### config.mk
export PLATFORM = asap7
export DESIGN_NAME = sat_counter
export DESIGN_NICKNAME = d
export VERILOG_FILES = /design/src/rtl/swap_stream_checker_sat_counter.sv
export SDC_FILE = /design/constraint.sdc
export NUM_CORES = 1
export LEC_CHECK = 0
export BUFFER_PORTS_ARGS = -buffer_cell BUFx2_ASAP7_75t_R
export CORE_AREA = 1 1 5.1 5.3
export CORNER = TC
export DETAILED_ROUTE_END_ITERATION = 16
export DIE_AREA = 0 0 6.1 6.3
export SYNTH_ARGS = -nofsm -noshare
export SYNTH_HDL_FRONTEND = slang
export SYNTH_SLANG_ARGS = --single-unit
### constraint.sdc
# times in ps, capacitances in fF
create_clock -name clk -period 290 [get_ports clk]
set_input_delay 58 -clock clk [delete_from_list [all_inputs] [get_ports clk]]
set_output_delay 58 -clock clk [all_outputs]
set_load 3 [all_outputs]
### src/rtl/swap_stream_checker_sat_counter.sv
// Saturating up-counter with synchronous reset and clear; it sticks at
// all-ones instead of wrapping.
module sat_counter #(
  parameter int W = 8
) (
  input  logic         clk,
  input  logic         reset,
  input  logic         clear,
  input  logic         inc,
  output logic [W-1:0] count
);

  always_ff @(posedge clk) begin
    if (reset)
      count <= '0;
    else if (clear)
      count <= '0;
    else if (inc && !(&count))
      count <= count + W'(1);
  end

endmodule

Yosys cells after proc, flatten, opt, wreduce, memory -nomap -nowiden

Cells that the tools add are included.

Add/subtract/negate cells: 1
Reductions and logical operators: 4

Operators with widths:

| kind                  | number |
|---|---|
| $add A8 B1 Y8 const B | 1 |
| $reduce_and A8 Y1     | 1 |
| $reduce_or A2 Y1      | 1 |
| $logic_and A1 B1 Y1   | 1 |
| $logic_not A1 Y1      | 1 |

Input port bits: 4
Output and inout port bits: 8
Word-level logic and storage cells: 6
Register bits: 8

Longest topological paths before layout

Gate-level depths: netlist of the first run.

Depth after elaboration: 3
Depth in mapped cells: 5
Mapped depth without buffers: 4

Worst setup path before layout of the first run

No wires, ideal clock.

Path type: register to register
From: register count[0]
To: register count[5]
Arrival time: 217.5 ps
Buffers on the path: 1
Clock period less this slack: 222.7 ps
Cell stages (with the launch flop): 6
Path slack: 67.3 ps
Required time: 284.8 ps
Cells stage by stage: DFFHQNx1 OR4x1 OR2x2 BUFx6f OR4x1 AND3x2

Word-level cells in the longest chain between the ends: 3
Elaborated cells between the ends (all ways): 4
Those cells by class: add/sub (1); reduce/logical (3)

Ends and longest elaborated chain:

| element                                               | RTL line | text |
|---|---|---|
| from (decl)                                           | 10       | `output logic [W-1:0] count` |
| from (signal assigned)                                | 19       | `count <= count + W'(1);` |
| branches (longest 3 deep; another with $add A8 B1 Y8) | -        |  |

Several ways; the timed one is not identified.
A chain may end at the register's enable or synchronous reset.

Final worst setup path of the first run

Ends and elaborated chain as after synthesis.

==> results of run 1 <==
[routing by layer]
metal	up-vias	track usage	share of wire
M7	-	0	0
M6	0	0	0
M5	0	0.0337	0.082
M4	12	0.0218	0.11
M3	27	0.0448	0.36
M2	209	0.0831	0.44
M1	186	-	-
[logic make-up after synthesis]
| group | synth area share |
|---|---|
| flip-flops | 0.395 |
| AO/OA/AOI/OAI | 0.200 |
| buffers and inverters | 0.104 |
| AND/OR/NAND/NOR | 0.301 |
[where the power goes]
part | switching [mW] | leakage, nW | internal [mW]
clock | 0.0113 | 0.205 | 0.0106
combinational | 0.00208 | 4.42 | 0.00152
sequential | 0.000431 | 1.76 | 0.0331
total | 0.0138 | 6.38 | 0.0452
[worst paths after layout]
kind                                            start               endpoint
worst max-delay path            count[0]$_SDFFE_PP0P_  count[5]$_SDFFE_PP0P_
worst min-delay path                            clear  count[4]$_SDFFE_PP0P_
worst max register to register  count[0]$_SDFFE_PP0P_  count[5]$_SDFFE_PP0P_
worst min register to register  count[0]$_SDFFE_PP0P_  count[0]$_SDFFE_PP0P_
[layout make-up]
class	count	area (sq um)	area share
Multi-Input combinational cell	29	2.96	0.390
Sequential cell	8	2.33	0.308
Tap cell	30	0.875	0.115
Timing Repair Buffer	11	0.802	0.106
Inverter	9	0.394	0.0519
Clock buffer	3	0.219	0.0288
[critical path: cells and delay by family, from the launching register on]
kind | cells | cell delay (ps)
flip-flops | 1 | 69
AND/OR/NAND/NOR | 4 | 152
[metrics by stage]
stage          hold WS, ps  worst slack [ps]   util
3_3_place_gp          77.2              71.2  0.449
3_5_place_dp          78.2              68.9  0.449
2_1_floorplan         75.0              67.3      -
4_1_cts               61.0              66.6  0.462
6_report              60.0              65.0  0.462
5_1_grt               63.7              59.0  0.462
[cell usage in the layout (no fill, tap or decap), drive strengths merged]
master and count:
OR3 4, NAND2 2, AND3 3, BUF 14, NOR2 3, OA21 3, AO21 2, OR2 1
OA211 3, OAI21 3, NOR3 2, OR4 3, INV 9, DFFHQN 8
==> flow_summary.toml, run 1 <==
[drt]
m3_length_um = 35
wl_per_cell_um = 1.09
drt-m2-wl_um = 43
drt_iter0_drc = 3
route.m4.wl_um = 11
totalWireLength_um = 98
vias = 434
first_pass_iters = 2
viasPerCell = 4.82
drc = 0
ant_nets = 0

[yosys]
ys.flop_type = "DFFHQNx1"
synth_area_sq_um = 5.91
ys_seq_area_frac = 0.395
yosysWarnings = 1
ys_types = 16
netlist_instances = 48
synth_fp_nets = 52
synth_top_cell_by_area = "DFFHQNx1"
synth_area_leaders = "DFFHQNx1 (40%), INVx1 (6.7%), OA211x2 (5.9%)"
avgSynthCellArea_sq_um = 0.123
synth_top_area_share = 0.395
yosysMostFrequentCell = "INVx1"
synth-seq-cells = 8
synthTopCellsByCount = "INVx1 (9), DFFHQNx1 (8), OR3x1 (4)"
async_flop_share = 0

[sta]
setup_viol = 0
period_share = 0.776
slew_headroom = 0.764
rsz0062_at_grt = "no"
period_needed_ps = 225
tns_ps = 0
clock_skew_ps = 1.64
slew_violations = 0
hold_viol = 0
fmax_ghz = 4.44
tightest_slew_ps = 75.5

[clock_tree]
insertion_delay_ps = 38
cts_made_buffers = 3
cts.path.max_buffers = 2
clockRootBuffer = "BUFx2"
cts_resized = 0
clk_pin_slew_ps = 16
cts_setup_buffers = 0
htreeDepth = 1
cts_sinks = 8
cts_tree = "done"
ctsHoldBuffers = 0

[floorplan]
core.rowCount = 15
die-area_sq_um = 38.4
die_h_um = 6.30
core_area_sq_um = 16.4
die-width_um = 6.10
initial_core_util = 0.360
num_io_pins = 12

[power_and_ir_drop]
peakVddDrop_mv = 1.48
power_mw = 0.0590
leakagePower_nw = 6.38
power.density_mw_per_mm2 = 7790

[placement]
place_area_sq_um = 7.36
portBuffers = 11
hpwl_um = 76.4
gp_congestion = 0.473
placed_cells = 87

[grt]
grt-ovfl-total = 0
track_usage = 0.0358
grt_pass1_vias = 416
grt_max_degree = 9
grt_pass1_wl_um = 165

[final_layout]
syn_to_final_growth_pct = 28.4
top_regs = "count: 8 flops"
largest_register = "count"
largest_reg_flops = 8
final_area_sq_um = 7.58
final_cells = 90
drive_gt1_frac = 0.367
fillCellCount = 94
diodes = 0
nets = 66

[setup_path]
cp_data_arrival_time_ps = 260
critPathKind = "register to register"
crit_path_start_kind = "register"
crit_fanout = 6
required_ps = 325
crit_top_cell = "OR4x1"
path_cells = "OR4x1 > OR2x2 > OR4x1 > AND3x2"
crit_path_end_kind = "register"
worstRegToRegCells = 4
max_stage_delay_ps = 69
worst_path_max_delay_cell = "DFFHQNx1"
r2r_setup_slack_ps = 65

[min_path]
min_path_cells = 3
worstHoldPathType = "primary input to register"

[run]
cap_violations = 0

[status]
status = "complete, no violations"
No activity file was read; power rests on OpenSTA's default activity.
==> run 2: changes to the inputs <==
Clock period 290 ps to 240 ps, I/O delays scaled along.
==> run 2 against run 1 <==
Register-to-register slack lost 36 ps. Non-clock buffer count grew 4. First-iteration DRC count is the same. Core utilization grew 2.1 points. Setup slack lost 36 ps. Wire length grew 1.0%. Sequential share of layout area shrank 1.4 points. Combinational power grew 44%. Die area is the same. Worst hold slack lost 8.9 ps. Count of clock-buffer cells in the layout is the same. Final area grew 4.6%. Critical endpoint unchanged.
==> flow_summary.toml, run 2 (synthesis results as in run 1) <==
[final_layout]
largest_register = "count"
final_cells = 94
drive_gt1_frac = 0.406
largest_reg_flops = 8
syn_to_final_growth_pct = 34.3
final_cell_mix = "BUFx2 (14), INVx1 (9), DFFHQNx1 (8)"
nets = 70
top_regs = "count: 8 flops"
diodes = 0
final_common_cell = "BUFx2"
fin_util = 0.484

[clock_tree]
cts.path.max_buffers = 2
insertion_delay_ps = 37
htreeDepth = 1
ctsHoldBuffers = 0
cts_setup_buffers = 0
clockRootBuffer = "BUFx2"
clk_pin_slew_ps = 15
cts_made_buffers = 3
cts_sinks = 8
cts_tree = "done"
cts_resized = 0

[sta]
slew_headroom = 0.845
rsz0062_at_grt = "no"
clock_skew_ps = 1.95
hold_slack_ps = 51.0
period_share = 0.879
period_needed_ps = 211
fmax_ghz = 4.74
setup_viol = 0
hold_viol = 0
tightest_slew_ps = 49.6
tns_ps = 0
slew_violations = 0

[grt]
grt_max_degree = 9
grt_pass1_wl_um = 167
track_usage = 0.0352
grt-ovfl-total = 0
grt_pass1_vias = 441

[setup_path]
crit_fanout = 6
crit_path_start_kind = "register"
critPathKind = "register to register"
path_cells = "OR4x1 > OR2x2 > OR4x1 > AND3x2"
required_ps = 274
max_stage_delay_ps = 61
crit_path_end_kind = "register"
r2r_start = "count[3]$_SDFFE_PP0P_"
cp_data_arrival_time_ps = 245
r2r-end = "count[5]$_SDFFE_PP0P_"
path_delay_family = "simple AND/OR/NAND/NOR gates"
r2r_setup_slack_ps = 29
path_buf_inv = 0
worstRegToRegCells = 4
worst_path_max_delay_cell = "DFFHQNx1"
crit_top_cell = "OR4x1"

[floorplan]
initial_core_util = 0.360
die_h_um = 6.30
core_area_sq_um = 16.4
core.rowCount = 15
num_io_pins = 12
die-area_sq_um = 38.4
die-width_um = 6.10

[drt]
totalWireLength_um = 99
drt-m2-wl_um = 39
route.m4.wl_um = 14
drc = 0
viasPerCell = 5.10
m3_length_um = 39
wl_per_cell_um = 1.05
drt_iter0_drc = 3
vias = 479
first_pass_iters = 2
ant_nets = 0

[min_path]
hold_end = "count[1]$_SDFFE_PP0P_"
min_path_cells = 3
hp-start = "clear"
worstHoldPathType = "primary input to register"

[placement]
gp_congestion = 0.478
hpwl_um = 83.3
placed_cells = 91
portBuffers = 11

[power_and_ir_drop]
peakVddDrop_mv = 1.71
power.density_mw_per_mm2 = 8940
leakagePower_nw = 7.16

[run]
cap_violations = 0

[status]
status = "complete, no violations"
==> run 2: cell types whose count changed in the layout (fill, tap and decap cells not counted), sizes merged <==
cell,delta
BUF,+4
==> run 2: through the flow <==
| stage | power (mW) | area (sq um) | setup WS (ps) |
|---|---|---|---|
| 2_1_floorplan | 0.0443 | 5.90 | 17.3 |
| 3_5_place_dp | 0.0466 | 7.71 | 32.3 |
| 6_report | 0.0709 | 7.93 | 29.1 |
| 4_1_cts | 0.0708 | 7.93 | 29.3 |
| 3_3_place_gp | 0.0467 | 7.71 | 31.7 |
| 5_1_grt | 0.0729 | 7.93 | 23.7 |
==> run 2: worst max-delay path by stage <==
stage	startpoint	to	slack [ps]	cells after the start
5_1_grt	count[3]$_SDFFE_PP0P_	count[5]$_SDFFE_PP0P_	24	4
6_report	count[3]$_SDFFE_PP0P_	count[5]$_SDFFE_PP0P_	29	4
2_1_floorplan	count[0]$_SDFFE_PP0P_	count[5]$_SDFFE_PP0P_	17	5
4_1_cts	count[3]$_SDFFE_PP0P_	count[5]$_SDFFE_PP0P_	29	4
3_5_place_dp	count[3]$_SDFFE_PP0P_	count[5]$_SDFFE_PP0P_	32	4
3_3_place_gp	count[3]$_SDFFE_PP0P_	count[5]$_SDFFE_PP0P_	32	4
==> run 2: metal layers <==
| layer | part of all wire | GRT usage |
|---|---|---|
| M2 | 0.39 | 0.0740 |
| M3 | 0.39 | 0.0521 |
| M4 | 0.14 | 0.0195 |
| M5 | 0.061 | 0.0326 |
| M6 | 0 | 0 |
| M7 | 0 | 0 |
==> run 2: where the power goes <==
group          switching (mW)  leakage (nW)  internal, mW
Combinational         0.00298          5.20       0.00221
Sequential           0.000185          1.76        0.0400
Clock                  0.0127         0.205        0.0128
==> run 2: cell type report <==
type | instances | area [sq um]
Timing Repair Buffer | 15 | 1.15
Fill cell | 95 | 8.47
Inverter | 9 | 0.394
Tap cell | 30 | 0.875
Sequential cell | 8 | 2.33
Clock buffer | 3 | 0.219
Multi-Input combinational cell | 29 | 2.96
==> run 2: worst reg2reg max path: stages, from the launching register on <==
cell and delay, ps:
DFFHQNx1 61, OR4x1 50, OR2x2 39, OR4x1 40, AND3x2 19
==> run 3: changes to the inputs <==
Settings changed: PLACE_DENSITY from default to 0.57.
==> run 3 against run 2 <==
Total power about the same. Largest cell class unchanged. Final area unchanged. First-iteration DRC count increased to 2.7 times the previous value.
==> flow_summary.toml, run 3 (synthesis results as in run 1) <==
[placement]
dpl_worst_slack_ps = 31.6
portBuffers = 11
placed_cells = 91
hpwl_um = 82
place_area_sq_um = 7.71
gp_congestion = 0.483

[grt]
track_usage = 0.0373
grt_max_degree = 9
grt_pass1_wl_um = 176
grt-ovfl-total = 0
grt_pass1_vias = 433

[min_path]
worstHoldPathType = "primary input to register"

[final_layout]
drive_gt1_frac = 0.406
final_common_cell = "BUFx2"
syn_to_final_growth_pct = 34.3
multi_input_area_sq_um = 2.96
final_area_sq_um = 7.93
area.sequential_sq_um = 2.33
nets = 70
final_cells = 94
largest_reg_flops = 8
diodes = 0
largest_register = "count"
final_cell_mix = "BUFx2 (14), INVx1 (9), DFFHQNx1 (8)"
fin_util = 0.484
top_regs = "count: 8 flops"
fillCellCount = 85

[clock_tree]
cts_tree = "done"
cts_setup_buffers = 0
htreeDepth = 1
ctsHoldBuffers = 0
clk_pin_slew_ps = 15
cts.path.max_buffers = 2
cts_made_buffers = 3
clockRootBuffer = "BUFx2"
insertion_delay_ps = 37
cts_resized = 0
cts_sinks = 8

[sta]
slew_violations = 0
rsz0062_at_grt = "no"
tns_ps = 0
period_share = 0.883
setup_viol = 0
hold_slack_ps = 52.3
fin_ws_ps = 28.2
clock_skew_ps = 1.74
period_needed_ps = 212
tightest_slew_ps = 53.1
slew_headroom = 0.834
hold_viol = 0
fmax_ghz = 4.72

[floorplan]
die_h_um = 6.30
core_area_sq_um = 16.4
core.rowCount = 15
num_io_pins = 12
die-area_sq_um = 38.4
die-width_um = 6.10
initial_core_util = 0.360

[drt]
ant_nets = 0
first_pass_iters = 2
vias = 447
drc = 0
viasPerCell = 4.76
drt_iter0_drc = 8
totalWireLength_um = 103
wl_per_cell_um = 1.10

[power_and_ir_drop]
leakagePower_nw = 7.16
peakVddDrop_mv = 2.12
power_mw = 0.0709
power.density_mw_per_mm2 = 8940

[setup_path]
cp_data_arrival_time_ps = 245
r2r_setup_slack_ps = 28
required_ps = 274
critPathKind = "register to register"
crit_path_end_kind = "register"
crit_path_start_kind = "register"
crit_fanout = 6

[status]
status = "complete, no violations"

[run]
cap_violations = 0
[run 3: cell counts in the layout (fill, tap and decap cells not counted)]
Identical to the previous run, type by type.
[run 3: final cells by class]
cell class / instances / area share
Tap cell: 30 / 0.110
Multi-Input combinational cell: 29 / 0.373
Timing Repair Buffer: 15 / 0.145
Inverter: 9 / 0.0496
Clock buffer: 3 / 0.0276
Sequential cell: 8 / 0.294
[run 3: path summary, 6_finish.rpt]
check | startpoint | to | cells past startpoint
min | clear | count[4]$_SDFFE_PP0P_ | 3
max reg2reg | count[3]$_SDFFE_PP0P_ | count[5]$_SDFFE_PP0P_ | 4
min reg2reg | count[0]$_SDFFE_PP0P_ | count[0]$_SDFFE_PP0P_ | 2
max | count[3]$_SDFFE_PP0P_ | count[5]$_SDFFE_PP0P_ | 4
[run 3: power breakdown]
| group | internal (mW) | switching [mW] |
|---|---|---|
| Sequential | 0.0400 | 0.000183 |
| Combinational | 0.00221 | 0.00301 |
| Clock | 0.0128 | 0.0127 |
| Total | 0.0550 | 0.0159 |
[run 3: layer usage]
layer | routed length (um) | share of wire | track usage
M2 | 40 | 0.39 | 0.0776
M3 | 40 | 0.39 | 0.0545
M7 | 0 | 0 | 0
M6 | 0 | 0 | 0
M4 | 13 | 0.13 | 0.0241
M5 | 8 | 0.078 | 0.0326
[run 3: critical path: stages (launching register included)]
cell and delay [ps]:
DFFHQNx1 61, OR4x1 49, OR2x2 38, OR4x1 40, AND3x2 18
